This run uses the ASAP7 PDK with modified .lib files. The gates' delay, capacitance and power values were changed, so the results differ from those of the original ASAP7. The other PDK files (.lef, .gds, wire RC) are unchanged.

`src/rtl/remote_comm.sv`:
```
// remote_comm
// Test-side remote controller. Sends a 16-bit command to the robot as two
// 8N1 UART bytes, high byte first. Also receives the robot's one-byte
// response, for example 0xA5 for "done".
//
// Ports
//   clk       system clock, all logic on the rising edge
//   rst_n     synchronous active-low reset
//   RX        serial line from the robot (asynchronous, idle high)
//   TX        serial line to the robot (idle high)
//   cmd       command word, sampled when send_cmd is accepted
//   send_cmd  one-cycle request to transmit cmd (ignored unless idle)
//   cmd_sent  level, set once both bytes have been fully shifted out
//   resp_rdy  level, set when a response byte has been received
//   resp      last received byte
//
// Sequencer states
//   state   | meaning
//   IDLE    | waiting for send_cmd; cmd_sent shows the last command's status
//   SEND_HI | transmitting cmd[15:8]
//   SEND_LO | transmitting the latched cmd[7:0]
module remote_comm #(
   parameter int BAUD_DIV = 2604
) (
   input  logic        clk,
   input  logic        rst_n,
   input  logic        RX,
   output logic        TX,
   input  logic [15:0] cmd,
   input  logic        send_cmd,
   output logic        cmd_sent,
   output logic        resp_rdy,
   output logic [7:0]  resp
);

   localparam logic [11:0] BAUD_FULL = 12'(BAUD_DIV - 1);
   localparam logic [11:0] BAUD_HALF = 12'(BAUD_DIV / 2 - 1);

   typedef enum logic [1:0] {
      IDLE    = 2'd0,
      SEND_HI = 2'd1,
      SEND_LO = 2'd2
   } seq_state_t;

   seq_state_t  state_q, state_d;

   logic        tx_load;
   logic [7:0]  tx_byte;
   logic        tx_done;
   logic        cmd_accept;
   logic        sent_set;
   logic [7:0]  cmd_lo_q;

   // ---------------------------------------------------------------
   // Send sequencer
   // ---------------------------------------------------------------
   always_ff @(posedge clk) begin
      if (!rst_n) state_q <= IDLE;
      else        state_q <= state_d;
   end

   always_comb begin
      state_d    = state_q;
      tx_load    = 1'b0;
      tx_byte    = 8'h00;
      cmd_accept = 1'b0;
      sent_set   = 1'b0;
      case (state_q)
         IDLE: begin
            if (send_cmd) begin
               cmd_accept = 1'b1;
               tx_load    = 1'b1;
               tx_byte    = cmd[15:8];
               state_d    = SEND_HI;
            end
         end
         SEND_HI: begin
            // Reloading on the final stop-bit cycle lets the low byte's
            // start bit follow the high byte's stop bit with no idle gap.
            if (tx_done) begin
               tx_load = 1'b1;
               tx_byte = cmd_lo_q;
               state_d = SEND_LO;
            end
         end
         SEND_LO: begin
            if (tx_done) begin
               sent_set = 1'b1;
               state_d  = IDLE;
            end
         end
         default: state_d = IDLE;
      endcase
   end

   // The high byte is handed to the transmitter directly on acceptance,
   // so only the low byte has to be held for the second transfer.
   always_ff @(posedge clk) begin
      if (!rst_n) begin
         cmd_lo_q <= 8'h00;
         cmd_sent <= 1'b0;
      end else if (cmd_accept) begin
         cmd_lo_q <= cmd[7:0];
         cmd_sent <= 1'b0;
      end else if (sent_set) begin
         cmd_sent <= 1'b1;
      end
   end

   // ---------------------------------------------------------------
   // UART transmitter, 8N1
   // ---------------------------------------------------------------
   logic [11:0] tx_baud_q;
   logic [3:0]  tx_bits_q;
   logic [8:0]  tx_sr_q;
   logic        tx_busy_q;
   logic        tx_q;

   // tx_bits_q counts the bits still to go after the current one, so
   // zero with an expired baud count marks the last cycle of the stop bit.
   assign tx_done = tx_busy_q && (tx_baud_q == 12'd0) && (tx_bits_q == 4'd0);
   assign TX      = tx_q;

   always_ff @(posedge clk) begin
      if (!rst_n) begin
         tx_q      <= 1'b1;
         tx_busy_q <= 1'b0;
         tx_baud_q <= 12'd0;
         tx_bits_q <= 4'd0;
         tx_sr_q   <= 9'h1FF;
      end else if (tx_load) begin
         tx_q      <= 1'b0;
         tx_sr_q   <= {1'b1, tx_byte};
         tx_baud_q <= BAUD_FULL;
         tx_bits_q <= 4'd9;
         tx_busy_q <= 1'b1;
      end else if (tx_busy_q) begin
         if (tx_baud_q != 12'd0) begin
            tx_baud_q <= tx_baud_q - 12'd1;
         end else if (tx_bits_q == 4'd0) begin
            tx_busy_q <= 1'b0;
         end else begin
            tx_q      <= tx_sr_q[0];
            tx_sr_q   <= {1'b1, tx_sr_q[8:1]};
            tx_bits_q <= tx_bits_q - 4'd1;
            tx_baud_q <= BAUD_FULL;
         end
      end
   end

   // ---------------------------------------------------------------
   // UART receiver
   // ---------------------------------------------------------------
   logic        rx_meta_q, rx_sync_q, rx_prev_q;
   logic        rx_busy_q;
   logic [11:0] rx_baud_q;
   logic [3:0]  rx_bits_q;
   logic [7:0]  rx_sr_q;
   logic        rx_start;
   logic        rx_sample;
   logic        rx_last;

   always_ff @(posedge clk) begin
      if (!rst_n) begin
         rx_meta_q <= 1'b1;
         rx_sync_q <= 1'b1;
         rx_prev_q <= 1'b1;
      end else begin
         rx_meta_q <= RX;
         rx_sync_q <= rx_meta_q;
         rx_prev_q <= rx_sync_q;
      end
   end

   assign rx_start  = !rx_busy_q && rx_prev_q && !rx_sync_q;
   assign rx_sample = rx_busy_q && (rx_baud_q == 12'd0);
   // Ten sample points: start, eight data bits, stop. The first nine shift;
   // the stop-bit midpoint only publishes the byte and frees the receiver,
   // so a back-to-back start bit can be caught right after it.
   assign rx_last   = rx_sample && (rx_bits_q == 4'd1);

   always_ff @(posedge clk) begin
      if (!rst_n) begin
         rx_busy_q <= 1'b0;
         rx_baud_q <= 12'd0;
         rx_bits_q <= 4'd0;
         rx_sr_q   <= 8'h00;
         resp      <= 8'h00;
         resp_rdy  <= 1'b0;
      end else begin
         if (rx_start) begin
            rx_busy_q <= 1'b1;
            rx_baud_q <= BAUD_HALF;
            rx_bits_q <= 4'd10;
         end else if (rx_sample) begin
            rx_bits_q <= rx_bits_q - 4'd1;
            rx_baud_q <= BAUD_FULL;
            if (rx_last) begin
               rx_busy_q <= 1'b0;
               resp      <= rx_sr_q;
            end else begin
               // Nine shifts through eight bits push the start bit out.
               rx_sr_q <= {rx_sync_q, rx_sr_q[7:1]};
            end
         end else if (rx_busy_q) begin
            rx_baud_q <= rx_baud_q - 12'd1;
         end

         if (rx_last)
            resp_rdy <= 1'b1;
         else if (rx_start || cmd_accept)
            resp_rdy <= 1'b0;
      end
   end

endmodule

```
`config.mk`:
```
export PLATFORM = asap7
export DESIGN_NAME = remote_comm
export DESIGN_NICKNAME = d
export VERILOG_FILES = /design/src/rtl/remote_comm.sv
export SDC_FILE = /design/constraint.sdc
export NUM_CORES = 1
export LEC_CHECK = 0
export ABC_AREA = 1
export BUFFER_PORTS_ARGS = -buffer_cell BUFx2_ASAP7_75t_R
export CORE_ASPECT_RATIO = 0.8
export CORE_MARGIN = 2.5
export CORE_UTILIZATION = 50
export CORNER = TC
export DETAILED_ROUTE_END_ITERATION = 10
export PLACE_DENSITY = 0.67
export RECOVER_POWER = 100
export SYNTH_ARGS = -nofsm -noshare
export SYNTH_HDL_FRONTEND = slang
export SYNTH_SLANG_ARGS = --single-unit
export TC_NLDM_LIB_FILES = /design/modified/asap7sc7p5t_AO_RVT_TT_nldm_211120.lib /design/modified/asap7sc7p5t_INVBUF_RVT_TT_nldm_220122.lib /design/modified/asap7sc7p5t_OA_RVT_TT_nldm_211120.lib /design/modified/asap7sc7p5t_SIMPLE_RVT_TT_nldm_211120.lib /design/modified/asap7sc7p5t_SEQ_RVT_TT_nldm_220123.lib
```
`constraint.sdc`:
```
# times in ps, capacitances in fF
create_clock -name clk -period 1180 [get_ports clk]
set_input_delay 236 -clock clk [delete_from_list [all_inputs] [get_ports clk]]
set_output_delay 236 -clock clk [all_outputs]
set_load 1 [all_outputs]
```
`asap7_excerpts/config.mk`:
```
# Some lines of asap7/config.mk
# A value set with ?= is a default, which the design's own settings replace.
export DONT_USE_CELLS          = *x1p*_ASAP7* *xp*_ASAP7*
export DONT_USE_CELLS          += SDF* ICG*
export MIN_ROUTING_LAYER       ?= M2
export MIN_CLK_ROUTING_LAYER   ?= M4
export MAX_ROUTING_LAYER       ?= M7
```
`asap7_excerpts/tech.lef`:
```
# Some lines of asap7/lef/asap7_tech_1x_201209.lef
LAYER M2
  TYPE ROUTING ;
  DIRECTION HORIZONTAL ;
  WIDTH 0.018 ;
  PITCH 0.045 0.036 ;
END M2
LAYER M3
  TYPE ROUTING ;
  DIRECTION VERTICAL ;
  PITCH 0.036 ;
  WIDTH 0.018 ;
END M3
LAYER M4
  TYPE ROUTING ;
  DIRECTION HORIZONTAL ;
  PITCH 0.048 ;
  WIDTH 0.024 ;
END M4
LAYER M5
  TYPE ROUTING ;
  DIRECTION VERTICAL ;
  PITCH 0.048 ;
  WIDTH 0.024 ;
END M5
LAYER M6
  TYPE ROUTING ;
  DIRECTION HORIZONTAL ;
  PITCH 0.064 ;
  WIDTH 0.032 ;
END M6
LAYER M7
  TYPE ROUTING ;
  DIRECTION VERTICAL ;
  PITCH 0.064 ;
  WIDTH 0.032 ;
  TYPE ROUTING ;
  DIRECTION VERTICAL ;
END M7
# Some lines of asap7/lef/asap7sc7p5t_28_R_1x_220121a.lef
SITE asap7sc7p5t
  CLASS CORE ;
  SIZE 0.054 BY 0.270 ;
END asap7sc7p5t
```
`asap7_excerpts/setRC.tcl`:
```
# Some lines of asap7/setRC.tcl
# kohm/um and fF/um, for estimates until the routed wires are extracted.
set_layer_rc -layer M2 -resistance 4.62311E-02 -capacitance 1.84542E-01
set_layer_rc -layer M3 -resistance 3.63251E-02 -capacitance 1.53955E-01
set_layer_rc -layer M4 -resistance 2.03083E-02 -capacitance 1.89434E-01
set_layer_rc -layer M5 -resistance 1.93005E-02 -capacitance 1.71593E-01
set_layer_rc -layer M6 -resistance 1.18619E-02 -capacitance 1.76146E-01
set_layer_rc -layer M7 -resistance 1.25311E-02 -capacitance 1.47030E-01
set_wire_rc -signal -resistance 3.23151E-02 -capacitance 1.73323E-01
set_wire_rc -clock -resistance 5.13971E-02 -capacitance 1.44549E-01
```
`asap7_excerpts/modified/cells.lib`:
```
/* modified .lib (not the original values) */
/* An excerpt, not the whole library; the values are the modified ones that the flow read. Cells:
   for some kinds of gate, the type with the most total area after synthesis of the first run. Some
   cells of the worst setup path after synthesis of the first run are included. Some of that path's
   arcs have their delay table, with only the index points near the path's slews and loads. Where
   several tables fit an arc's edges, the slowest sets its delay; tables that set no delay on this
   path are left out. Further tables are examples, with their first few index points only. All files
   have the units and conditions of the first. Everything else is left out. */
/* /design/modified/asap7sc7p5t_AO_RVT_TT_nldm_211120.lib (modified) */
library (asap7sc7p5t_AO_RVT_TT_nldm_211120) {
  delay_model : table_lookup;
  capacitive_load_unit (1,ff);
  leakage_power_unit : "1pW";
  time_unit : "1ps";
  voltage_unit : "1V";
  nom_voltage : 0.7;
  lu_table_template (delay_template_7x7_x1) {
    variable_1 : input_net_transition;
    variable_2 : total_output_net_capacitance;
  }
  power_lut_template (power_template_7x7_x1) {
    variable_1 : input_transition_time;
    variable_2 : total_output_net_capacitance;
  }
  cell (AOI21x1_ASAP7_75t_R) {
    area : 0.11664;
    leakage_power () {
      value : 171.395;
    }
    pin (Y) {
      direction : output;
      function : "(!A1 * !B) + (!A2 * !B)";
      timing () {
        related_pin : "A2";
        timing_sense : negative_unate;
        timing_type : combinational;
        cell_fall (delay_template_7x7_x1) {
          index_1 ("80, 160");
          index_2 ("0.72, 1.44");
          values ( \
            "25.0558, 30.4423", \
            "31.8396, 39.2024" \
          );
        }
      }
      internal_power () {
        related_pin : "B";
        when : "(!A1 * !A2)";
        rise_power (power_template_7x7_x1) {
          index_1 ("5, 10, 20");
          index_2 ("0.36, 0.72");
          values ( \
            "0.215608, 0.218963", \
            "0.210725, 0.214898", \
            "0.210503, 0.210451" \
          );
        }
      }
    }
    pin (A1) {
      direction : input;
      capacitance : 1.31277;
    }
    pin (A2) {
      direction : input;
      capacitance : 1.13668;
    }
    pin (B) {
      direction : input;
      capacitance : 1.33856;
    }
  }
}
/* /design/modified/asap7sc7p5t_INVBUF_RVT_TT_nldm_220122.lib (modified) */
library (asap7sc7p5t_INVBUF_RVT_TT_nldm_211120) {
  lu_table_template (delay_template_7x7_x1) {
    variable_1 : input_net_transition;
    variable_2 : total_output_net_capacitance;
  }
  cell (BUFx2_ASAP7_75t_R) {
    area : 0.0729;
    leakage_power () {
      value : 174.625;
    }
    pin (Y) {
      direction : output;
      function : "A";
      timing () {
        related_pin : "A";
        timing_sense : positive_unate;
        timing_type : combinational;
        cell_rise (delay_template_7x7_x1) {
          index_1 ("5, 10");
          index_2 ("1.44, 2.88");
          values ( \
            "18.1674, 21.7244", \
            "20.0745, 23.5567" \
          );
        }
      }
    }
    pin (A) {
      direction : input;
      capacitance : 0.657163;
    }
  }
  cell (INVx1_ASAP7_75t_R) {
    area : 0.04374;
    leakage_power () {
      value : 111.526;
    }
    pin (Y) {
      direction : output;
      function : "!A";
    }
    pin (A) {
      direction : input;
      capacitance : 0.750113;
    }
  }
  cell (INVx2_ASAP7_75t_R) {
    area : 0.05832;
    pin (Y) {
      direction : output;
      function : "!A";
      timing () {
        related_pin : "A";
        timing_sense : negative_unate;
        timing_type : combinational;
        cell_rise (delay_template_7x7_x1) {
          index_1 ("20, 40");
          index_2 ("11.52, 23.04, 46.08");
          values ( \
            "60.0511, 102.426, 187.546", \
            "74.0524, 116.275, 201.175" \
          );
        }
      }
    }
    pin (A) {
      direction : input;
      capacitance : 1.4433;
    }
  }
}
/* /design/modified/asap7sc7p5t_OA_RVT_TT_nldm_211120.lib (modified) */
library (asap7sc7p5t_OA_RVT_TT_nldm_211120) {
  lu_table_template (delay_template_7x7_x1) {
    variable_1 : input_net_transition;
    variable_2 : total_output_net_capacitance;
  }
  cell (OAI21x1_ASAP7_75t_R) {
    area : 0.11664;
    leakage_power () {
      value : 144.288;
    }
    pin (Y) {
      direction : output;
      function : "(!A1 * !A2) + (!B)";
      timing () {
        related_pin : "B";
        timing_sense : negative_unate;
        timing_type : combinational;
        when : "(!A1 * A2)";
        cell_fall (delay_template_7x7_x1) {
          index_1 ("40, 80, 160");
          index_2 ("2.88, 5.76, 11.52, 23.04");
          values ( \
            "37.0925, 50.8891, 75.1513, 123.109", \
            "48.814, 66.8725, 94.8798, 143.376", \
            "63.8053, 88.1766, 126.101, 183.495" \
          );
        }
      }
    }
    pin (A1) {
      direction : input;
      capacitance : 1.41275;
    }
    pin (A2) {
      direction : input;
      capacitance : 1.20967;
    }
    pin (B) {
      direction : input;
      capacitance : 1.58838;
    }
  }
}
/* /design/modified/asap7sc7p5t_SIMPLE_RVT_TT_nldm_211120.lib (modified) */
library (asap7sc7p5t_SIMPLE_RVT_TT_nldm_211120) {
  lu_table_template (delay_template_7x7_x1) {
    variable_1 : input_net_transition;
    variable_2 : total_output_net_capacitance;
  }
  power_lut_template (power_template_7x7_x1) {
    variable_1 : input_transition_time;
    variable_2 : total_output_net_capacitance;
  }
  cell (AND2x2_ASAP7_75t_R) {
    area : 0.08748;
    leakage_power () {
      value : 146.79;
    }
    pin (Y) {
      direction : output;
      function : "(A * B)";
    }
    pin (A) {
      direction : input;
      capacitance : 0.676656;
    }
    pin (B) {
      direction : input;
      capacitance : 0.736851;
    }
  }
  cell (AND3x2_ASAP7_75t_R) {
    area : 0.10206;
    pin (Y) {
      direction : output;
      function : "(A * B * C)";
      timing () {
        related_pin : "C";
        timing_sense : positive_unate;
        timing_type : combinational;
        cell_fall (delay_template_7x7_x1) {
          index_1 ("5, 10, 20");
          index_2 ("2.88, 5.76");
          values ( \
            "31.4193, 39.2373", \
            "34.1238, 41.9593", \
            "39.7942, 47.6921" \
          );
        }
      }
    }
    pin (A) {
      direction : input;
      capacitance : 0.826641;
    }
    pin (B) {
      direction : input;
      capacitance : 0.771127;
    }
    pin (C) {
      direction : input;
      capacitance : 0.81776;
    }
  }
  cell (NAND2x1_ASAP7_75t_R) {
    area : 0.08748;
    leakage_power () {
      value : 92.1479;
    }
    pin (Y) {
      direction : output;
      function : "(!A) + (!B)";
      timing () {
        related_pin : "A";
        timing_sense : negative_unate;
        timing_type : combinational;
        cell_rise (delay_template_7x7_x1) {
          index_1 ("10, 20, 40, 80");
          index_2 ("0.72, 1.44");
          values ( \
            "15.5993, 19.5487", \
            "20.3184, 24.1933", \
            "27.5176, 32.6632", \
            "37.6566, 44.9533" \
          );
        }
      }
      internal_power () {
        related_pin : "B";
        rise_power (power_template_7x7_x1) {
          index_1 ("5, 10");
          index_2 ("0.72, 1.44");
          values ( \
            "0.126032, 0.131045", \
            "0.121074, 0.125002" \
          );
        }
      }
    }
    pin (A) {
      direction : input;
      capacitance : 1.33675;
    }
    pin (B) {
      direction : input;
      capacitance : 1.33695;
    }
  }
  cell (NOR2x1_ASAP7_75t_R) {
    area : 0.08748;
    leakage_power () {
      value : 96.0135;
    }
    pin (Y) {
      direction : output;
      function : "(!A * !B)";
    }
    pin (A) {
      direction : input;
      capacitance : 1.06144;
    }
    pin (B) {
      direction : input;
      capacitance : 1.07821;
    }
  }
  cell (NOR2x2_ASAP7_75t_R) {
    area : 0.1458;
    pin (Y) {
      direction : output;
      function : "(!A * !B)";
      timing () {
        related_pin : "B";
        timing_sense : negative_unate;
        timing_type : combinational;
        cell_rise (delay_template_7x7_x1) {
          index_1 ("80, 160, 320");
          index_2 ("5.76, 11.52");
          values ( \
            "63.8037, 90.5524", \
            "82.8226, 119.038", \
            "107.063, 155.777" \
          );
        }
      }
    }
    pin (A) {
      direction : input;
      capacitance : 2.04664;
    }
    pin (B) {
      direction : input;
      capacitance : 2.17388;
    }
  }
  cell (OR4x1_ASAP7_75t_R) {
    area : 0.10206;
    leakage_power () {
      value : 179.43;
    }
    pin (Y) {
      direction : output;
      function : "(A) + (B) + (C) + (D)";
      timing () {
        related_pin : "A";
        timing_sense : positive_unate;
        timing_type : combinational;
        cell_rise (delay_template_7x7_x1) {
          index_1 ("5, 10, 20");
          index_2 ("0.72, 1.44");
          values ( \
            "16.8706, 20.7028", \
            "18.9892, 22.8032", \
            "22.6329, 26.4491" \
          );
        }
      }
    }
    pin (A) {
      direction : input;
      capacitance : 0.846568;
    }
    pin (B) {
      direction : input;
      capacitance : 0.783634;
    }
    pin (C) {
      direction : input;
      capacitance : 0.777843;
    }
    pin (D) {
      direction : input;
      capacitance : 0.805469;
    }
  }
  cell (XOR2x2_ASAP7_75t_R) {
    area : 0.16038;
    leakage_power () {
      value : 445.089;
    }
    pin (Y) {
      direction : output;
      function : "(A * !B) + (!A * B)";
      timing () {
        related_pin : "A";
        timing_sense : positive_unate;
        timing_type : combinational;
        when : "!B";
        cell_rise (delay_template_7x7_x1) {
          index_1 ("5, 10");
          index_2 ("1.44, 2.88, 5.76");
          values ( \
            "24.6371, 28.8155, 35.9765", \
            "25.9273, 30.1028, 37.2637" \
          );
        }
      }
    }
    pin (A) {
      direction : input;
      capacitance : 1.02213;
    }
    pin (B) {
      direction : input;
      capacitance : 1.07895;
    }
  }
}
/* /design/modified/asap7sc7p5t_SEQ_RVT_TT_nldm_220123.lib (modified) */
library (asap7sc7p5t_SEQ_RVT_TT_nldm_220123) {
  lu_table_template (delay_template_7x7) {
    variable_1 : input_net_transition;
    variable_2 : total_output_net_capacitance;
  }
  power_lut_template (passive_power_template_7x1) {
    variable_1 : input_transition_time;
  }
  cell (DFFHQNx1_ASAP7_75t_R) {
    area : 0.2916;
    leakage_power () {
      value : 273.387;
    }
    pin (QN) {
      direction : output;
      function : "IQN";
      timing () {
        related_pin : "CLK";
        timing_sense : non_unate;
        timing_type : rising_edge;
        cell_rise (delay_template_7x7) {
          index_1 ("5, 10");
          index_2 ("0.72, 1.44");
          values ( \
            "48.761, 53.8288", \
            "50.5558, 55.6293" \
          );
        }
      }
    }
    pin (CLK) {
      direction : input;
      capacitance : 0.583925;
      internal_power () {
        when : "(!D * !QN)";
        fall_power (passive_power_template_7x1) {
          index_1 ("5, 10");
          values ( \
            "0.447593, 0.444916" \
          );
        }
      }
    }
    pin (D) {
      direction : input;
      capacitance : 0.687351;
    }
    ff (IQN,IQNN) {
      clocked_on : "CLK";
      next_state : "!D";
    }
  }
}
```
(results with the modified .lib)
=== Word level (Yosys, flattened, before mapping) ===
Index checks and enable logic that the tools add are counted.

* Add/subtract/negate cells: 4
* Equality and inequality tests: 10
* Mux-type cells: 42
* Bitwise operators: 5
* Reductions and logical operators: 32

{| class="wikitable"
|+ Operator list
! kind !! count
|-
| 12-bit 2-to-1 mux || 6
|-
| 8-bit 2-to-1 mux || 6
|-
| 12-bit zero test || 2
|-
| 4-bit 2-to-1 mux || 6
|-
| 12-bit by 1-bit subtractor with 12-bit output, second input constant || 2
|-
| 1-bit 2-to-1 mux || 17
|-
| 8-bit case mux with 2 select lines || 1
|-
| 3-bit AND reduction || 5
|-
| 12-bit nonzero test || 1
|-
| 11-bit 2-to-1 mux || 1
|-
| 2-bit inequality test, second input constant || 5
|-
| 2-bit nonzero test || 5
|-
| 4-bit by 1-bit subtractor with 4-bit output, second input constant || 2
|-
| 1-bit logical AND || 6
|-
| 2-bit 2-to-1 mux || 3
|-
| 2-bit case mux with 3 select lines || 1
|-
| 2-bit AND reduction || 3
|-
| 2-bit OR reduction || 3
|-
| 1-bit NOT || 5
|-
| 4-bit by 1-bit == test with 1-bit output, second input constant || 1
|-
| 4-bit zero test || 1
|-
| 3-bit by 2-bit inequality test with 1-bit output, second input constant || 1
|-
| 3-bit nonzero test || 1
|-
| 3-bit OR reduction || 1
|-
| 7 further kinds || 8
|}

* Register bits after elaboration: 74
* Bits of input ports: 20
* Output and inout bits: 11
* Word-level logic and storage cells: 115

=== Logic depth before layout (Yosys ltp) ===
Gate-level depths: netlist of the first run.

* Depth after elaboration: 7
* Gate-level depth with buffers: 9
* Gate-level depth less buffers: 9

=== Least setup slack after synthesis of the first run ===
OpenSTA, ideal clock, no wires.

* Path kind: input -> register
* From: in send_cmd
* To: reg tx_sr_q[0]
* Library setup time: 20.5 ps
* Arrival time: 545.1 ps
* Data required time: 1159.5 ps
* Slack: 614.5 ps
* Cell stages on the path: 6
* Path buffers: 0
* Cells stage by stage: AND3x2 > INVx2 > OAI21x1 > NOR2x2 > AOI21x1 > NAND2x1

* Cells in the longest elaborated chain, start to end: 4
* Elaborated cells on any way between the ends: 9
* Classes of those cells: eq/ne: 2; mux: 5; reduce/logical: 2

{| class="wikitable"
|+ Ends and longest elaborated chain
! what !! RTL line !! text
|-
| from (decl) || 30 || <nowiki>input logic send_cmd,</nowiki>
|-
| 1-bit 2-to-1 mux || 70 || <nowiki>if (send_cmd) begin</nowiki>
|-
| 1-bit case mux with 2 select lines || 68 || <nowiki>case (state_q)</nowiki>
|-
| 2-bit inequality test (no source line) / 2-bit nonzero test (equally long branches) || n/a ||
|-
| 3-bit AND reduction (no source line) || n/a ||
|-
| to (signal assigned) || 133 || <nowiki>tx_sr_q <= {1'b1, tx_byte};</nowiki>
|-
| to (signal assigned) || 144 || <nowiki>tx_sr_q <= {1'b1, tx_sr_q[8:1]};</nowiki>
|-
| to (decl) || 115 || <nowiki>logic [8:0] tx_sr_q;</nowiki>
|}

Several ways; a longest one is shown, not always the timed one.
A chain may end at the register's enable or synchronous reset.

=== Cells and area after synthesis of the first run, for the excerpt's cell types ===
{| class="wikitable"
|+ Instances and area
! cell type !! count !! total area (um^2)
|-
| DFFHQNx1 || 74 || 21.578
|-
| AOI21x1 || 42 || 4.899
|-
| NAND2x1 || 50 || 4.374
|-
| INVx1 || 52 || 2.274
|-
| OAI21x1 || 19 || 2.216
|-
| NOR2x1 || 24 || 2.100
|-
| OR4x1 || 20 || 2.041
|-
| BUFx2 || 19 || 1.385
|-
| XOR2x2 || 8 || 1.283
|-
| AND2x2 || 10 || 0.875
|-
| NOR2x2 || 4 || 0.583
|-
| INVx2 || 4 || 0.233
|-
| AND3x2 || 1 || 0.102
|-
| types not in the excerpt (19) || 112 || 12.189
|-
| all cells || 439 || 56.133
|}

=== Worst setup path after synthesis of the first run, arc by arc ===
OpenSTA, ideal clock, no wires.

* Path kind: input -> register
* Arrival at the input port: 236.0 ps

{| class="wikitable"
|+ Arc by arc
! cell type !! timing arc !! transitions !! input transition (ps) !! output load (fF) !! arc delay (ps)
|-
| AND3x2 || C to Y || fall to fall || 0.0 || 4.51 || 33.1
|-
| INVx2 || A to Y || fall to rise || 29.5 || 11.55 || 66.8
|-
| OAI21x1 || B to Y || rise to fall || 101.2 || 6.17 || 74.7
|-
| NOR2x2 || B to Y || fall to rise || 90.7 || 7.96 || 77.0
|-
| AOI21x1 || A2 to Y || rise to fall || 98.3 || 1.29 || 31.2
|-
| NAND2x1 || A to Y || fall to rise || 37.0 || 0.69 || 26.2
|}

* Arrival time: 545.1 ps
* Data required time: 1159.5 ps
* Slack: 614.5 ps

(results with the modified .lib)
==> results of run 1 <==
-- Yosys cell counts, drive strengths merged --
library cell   n  share of area [%]
AND3          11                1.7
INV           57                4.6
XNOR2          5                1.4
AOI21         42                8.7
NOR3           1               0.52
AND4           1               0.18
OA21          19                3.5
OAI21         19                3.9
XOR2           8                2.3
OAI22          2               0.52
NAND2         53                8.6
OA211          8                1.7
OR2            5               0.78
BUF           22                3.2
OR4           24                4.5
OR3           13                2.1
AND2          10                1.6
DFFHQN        74                 38
NOR2          28                4.8
AO21          29                4.5
NAND3          8                2.5
-- kinds of logic after synthesis --
kind of cell | count (synthesis)
AOI/OAI and AO/OA | 119
and+or+nand+nor | 154
DFF | 74
buffers and inverters | 79
xor gates and xnor gates | 13
-- worst min-delay path by stage --
stage                          from              endpoint  slack [ps]  depth (start not counted)
2_1_floorplan  rx_meta_q$_SDFF_PN1_  rx_sync_q$_SDFF_PN1_          54                          1
3_3_place_gp   rx_meta_q$_SDFF_PN1_  rx_sync_q$_SDFF_PN1_          54                          1
3_5_place_dp   rx_meta_q$_SDFF_PN1_  rx_sync_q$_SDFF_PN1_          54                          1
4_1_cts        rx_meta_q$_SDFF_PN1_  rx_sync_q$_SDFF_PN1_          54                          1
5_1_grt        rx_meta_q$_SDFF_PN1_  rx_sync_q$_SDFF_PN1_          55                          1
6_report       rx_meta_q$_SDFF_PN1_  rx_sync_q$_SDFF_PN1_          53                          1
-- cell usage in the layout (no fill, tap or decap), drive strengths merged, types with 10 or more instances in the layout --
cell / n
AO21: 29
OR3: 13
OR4: 24
NAND2: 53
DFFHQN: 74
AND3: 11
NOR2: 28
AOI21: 42
OA21: 19
BUF: 48
OAI21: 19
AND2: 10
INV: 57
-- sequential cells by signal, summed over array words and instances (netlist names), 2 cells and up --
signal and count:
tx_bits_q 4, rx_sr_q 8, rx_bits_q 4, state_q 2
resp 8, tx_sr_q 8, tx_baud_q 12, cmd_lo_q 8
rx_baud_q 12
-- stage by stage --
step / power (mW) / instance area [µm²] / cells / hold WS (ps)
floorplan: 0.109 / 56.1 / 439 / 53.6
global placement: 0.112 / 58.7 / 517 / 53.7
detailed placement: 0.113 / 58.7 / 517 / 54.1
CTS: 0.158 / 60.5 / 533 / 53.7
global route: 0.162 / 60.3 / 533 / 54.9
finish: 0.156 / 60.3 / 533 / 53.4
-- worst reg2reg max path: stages, from the launching register on --
cell and delay (ps):
DFFHQNx1 72, AND3x1 121, INVx2 209, OAI21x1 185, NOR2x2 125, AOI21x1 43, NAND2x1 44
-- layout make-up --
class,count,share of cell area (%)
Inverter,57,4.26
Multi-Input combinational cell,286,49.7
Timing Repair Buffer,32,3.90
Sequential cell,74,35.8
Clock buffer,16,3.02
Tap cell,68,3.29
-- report_power, final --
part / total [mW] / internal [mW] / switching [mW]
registers: 0.0677 / 0.0624 / 0.00525
logic: 0.0423 / 0.0143 / 0.0280
clock network: 0.0464 / 0.0170 / 0.0294
total: 0.156 / 0.0937 / 0.0626
-- layer usage --
metal  vias up  GRT usage (%)  part of all wire [%]
M7           -              0                     0
M6           0              0                     0
M5           0           1.03                   1.3
M4          13           2.82                    11
M3         130           8.09                    43
M2        1943           11.5                    45
M1        1494              -                     -
==> run metrics, run 1 <==
R2R Setup Slk 368 ps; n_diodes 0; top-level port count 31; max incr delay on CP 234 ps; power per cell area 2590 nW/µm²; CP cell instances BUFx2, INVx1, BUFx2, NOR2x1, INVx1, OR3x1, OAI21x1; Levels on crit path 7; RR Endpoint tx_sr_q[0]$_SDFFE_PN1P_; clock buffer depth 2; share of layout cells above drive strength 1 25.4%; worst reg2reg startpoint state_q[0]$_SDFFE_PN0P_; first-pass GRT wire length 1540 µm; DRC viols 0; CP bufs+invs 4; Final Wtd Congestion 0.525; TNS Setup 0 ps; startpoint types input port; CTS clk-pin slew, worst paths 27 ps; pre-CTS setup slack 324 ps; register area 21.6 µm²; maximum vdd drop 0.662 mV; Skew-Pair Late Insertion Delay 71 ps; RSZ-0062 raised after global routing false; # port buffers 30; largest net degree at the start of global routing 24; Rel. slew slack -33.7%; row count 34; DIE WIDTH 16.8 µm; post-synthesis register bit count 74; Setup crit end kind register; Final Net Count 480; Total GRT Usage 4.79%; main combinational cell family by area after synthesis simple AND/OR/NAND/NOR gates; register area share after synthesis 38.4%; fin. max-slew vios 19; Die Span Y 14.5 µm; vias post-DR 3580; Simple-Gate Fraction of Synth Area 27.2%; router iterations before antenna repair 3; Hold/Removal Path Class register to register; xor-xnor portion of the synthesized cell area 3.71%; WP data required 1234 ps; depth of the CTS H-tree 3; slew at the pin closest to its max-slew limit 428 ps; CTS buffer count 9; Worst Setup Slack, final 262 ps; Hold Vio Cnt, Final 0; CP Capture Point resp_rdy$_SDFFE_PN0P_; M3 wire length 400 µm; CP Class input port to register; DRT antenna net count 0; cell area after synthesis 56.1 µm²; M4 WL 104 µm; outcome complete, but fails checks; CTS Hold Bufs 0; via-per-instance ratio 6.72; Starting Density 51.9%; Avg WL per Cell 1.75 µm; final core occ 55.8%; synthesized instance count 439; die area 244 µm²; CP Data Arrival Time 972 ps; CTS resizes 0; violated checks max-slew violations; vias in the first global route 3242; r2r worst-path depth 6; Syn Nets 459; post-synthesis adder-cell area fraction 0%; DRT iter0 DRCs 101; CTS Root Cell BUFx4; Critical path origin rst_n; Final HPWL DP 670 µm; CP max FO 23; # setup viols final 0; period utilisation layout 77.8%; Peak Freq 1090 MHz; slowest CP cell INVx1; CTS tree done; post-synthesis compound-gate area fraction 22.8%; number of distinct library cells after synthesis 32; GRT Residual Overflow 0; delay-heaviest family, CP buffers and inverters; core area 108 µm²; min cycle time layout 918 ps; Multi-input gate area 30.0 µm²; # Post-CTS Setup Buffers 0; Post-Synthesis Mean Instance Area 0.128 µm²; max cap viols 0; area added between synthesis and finish 7.35%; clk sinks 74; Synth warnings 1; DRT M2 WL 417 µm; Layout Skew 4.72 ps; Static Leak 66.1 nW; fillers 596; drt total wl 935 µm
No activity file was read; power rests on OpenSTA's default activity.
==> run 2: changes to the inputs <==
Clock period 1180 ps to 880 ps, I/O delays scaled along.
(results with the modified .lib)
==> run 2 against run 1 <==
Compared with the run above: the flow still finishes with violations (max-slew violations); flip-flop and latch count is the same; register-to-register slack lost 160 ps; sequential power grew 34%; design area is essentially flat; critical path type unchanged; highest routed layer unchanged.
==> run metrics, run 2 (synthesis gave the netlist of run 1 again) <==
Setup crit end kind register; worst reg2reg startpoint state_q[0]$_SDFFE_PN0P_; max incr delay on CP 153 ps; # setup viols final 0; DRC viols 0; M4 WL 97 µm; fin cells 535; final instance area 60.3 µm²; Skew-Pair Late Insertion Delay 71 ps; Starting Density 51.9%; min cycle time layout 707 ps; # Post-CTS Setup Buffers 0; slowest CP cell NOR2x1; clk sinks 74; WP data required 932 ps; Avg WL per Cell 1.79 µm; fin. max-slew vios 7; maximum vdd drop 0.917 mV; slew at the pin closest to its max-slew limit 321 ps; Static Leak 66.4 nW; GRT Residual Overflow 0; CTS tree done; DRT iter0 DRCs 60; DRT antenna net count 0; Hold/Removal Path Class register to register; CP Data Arrival Time 758 ps; core area 108 µm²; die area 244 µm²; vias in the first global route 3237; Final HPWL DP 681 µm; CTS clk-pin slew, worst paths 27 ps; largest net degree at the start of global routing 40; Die Span Y 14.5 µm; n_diodes 0; DIE WIDTH 16.8 µm; most frequent cells in the layout 74 x DFFHQNx1, 55 x INVx1, 51 x NAND2x1, 42 x AOI21x1, 34 x BUFx2; depth of the CTS H-tree 3; R2R Setup Slk 211 ps; Total GRT Usage 4.81%; area added between synthesis and finish 7.43%; DP Area 58.9 µm²; CTS Hold Bufs 0; DRT M2 WL 445 µm; power per cell area 3470 nW/µm²; Layout Skew 4.94 ps; outcome complete, but fails checks; r2r worst-path depth 6; clock buffer depth 2; CP cell instances BUFx2, AND3x1, INVx1, OAI21x1, NOR2x1, AOI21x1, NAND2x1; # port buffers 30; vias post-DR 3510; share of layout cells above drive strength 1 25.1%; Hold Vio Cnt, Final 0; top-level port count 31; CP Class input port to register; max cap viols 0; RSZ-0062 raised after global routing false; Worst Hold End rx_sync_q$_SDFF_PN1_; most common cell after layout, fill and taps aside DFFHQNx1; WHS Path Cells 1; CTS buffer count 9; Final Net Count 482; RR Endpoint tx_sr_q[4]$_SDFFE_PN1P_; router iterations before antenna repair 4; Peak Freq 1420 MHz; Rel. slew slack -0.383%; CTS Root Cell BUFx4; first-pass GRT wire length 1550 µm; via-per-instance ratio 6.56; placed cell count 519; M3 wire length 400 µm; violated checks max-slew violations; period utilisation layout 80.3%; row count 34; CP max FO 14; Final Wtd Congestion 0.536; startpoint types input port; drt total wl 955 µm; biggest regs rx_baud_q x12, tx_baud_q x12; TNS Setup 0 ps; CTS resizes 0; min-delay src rx_meta_q$_SDFF_PN1_
## run 2: metal layers
layer  GRT usage, %  share of wire [%]
M4             2.88                 10
M3             8.16                 42
M5             1.03                1.3
M2             11.5                 47
M6                0                  0
M7                0                  0
## run 2: worst max-delay path, delay by kind of cell
family                 cells  cell delay (ps)
AND/OR/NAND/NOR            3              295
buffers and inverters      2              111
AO/OA/AOI/OAI              2              169
## run 2: power by group
part	leakage, nW	internal [mW]	total [mW]	switching, mW
clock	2.95	0.0204	0.0617	0.0413
sequential	19.6	0.0836	0.0907	0.00709
combinational	43.8	0.0188	0.0568	0.0379
## run 2: worst max path at each step
stage | from | end | slack (ps) | cells past startpoint
6_report | send_cmd | tx_sr_q[4]$_SDFFE_PN1P_ | 173 | 7
4_1_cts | rx_baud_q[2]$_SDFFE_PN0P_ | rx_sr_q[4]$_SDFFE_PN0P_ | 271 | 6
5_1_grt | send_cmd | tx_sr_q[0]$_SDFFE_PN1P_ | 152 | 7
2_1_floorplan | send_cmd | tx_sr_q[0]$_SDFFE_PN1P_ | 374 | 6
3_3_place_gp | rst_n | tx_bits_q[1]$_SDFFE_PP0P_ | 265 | 7
3_5_place_dp | send_cmd | tx_sr_q[1]$_SDFFE_PN1P_ | 257 | 7
## run 2: layout make-up
type / count / area, µm²
Clock buffer: 13 / 1.47
Clock inverter: 3 / 0.248
Fill cell: 600 / 47.8
Inverter: 57 / 2.54
Multi-Input combinational cell: 286 / 30.0
Sequential cell: 74 / 21.6
Tap cell: 68 / 1.98
Timing Repair Buffer: 34 / 2.51
## run 2: stage by stage
step	power [mW]	worst slack [ps]	util (%)	hold WS (ps)
CTS	0.211	271	56.1	54.0
finish	0.209	173	55.8	53.7
global placement	0.151	265	54.5	53.9
detailed placement	0.151	257	54.5	54.4
global route	0.217	152	55.8	55.4
floorplan	0.146	374	-	53.6
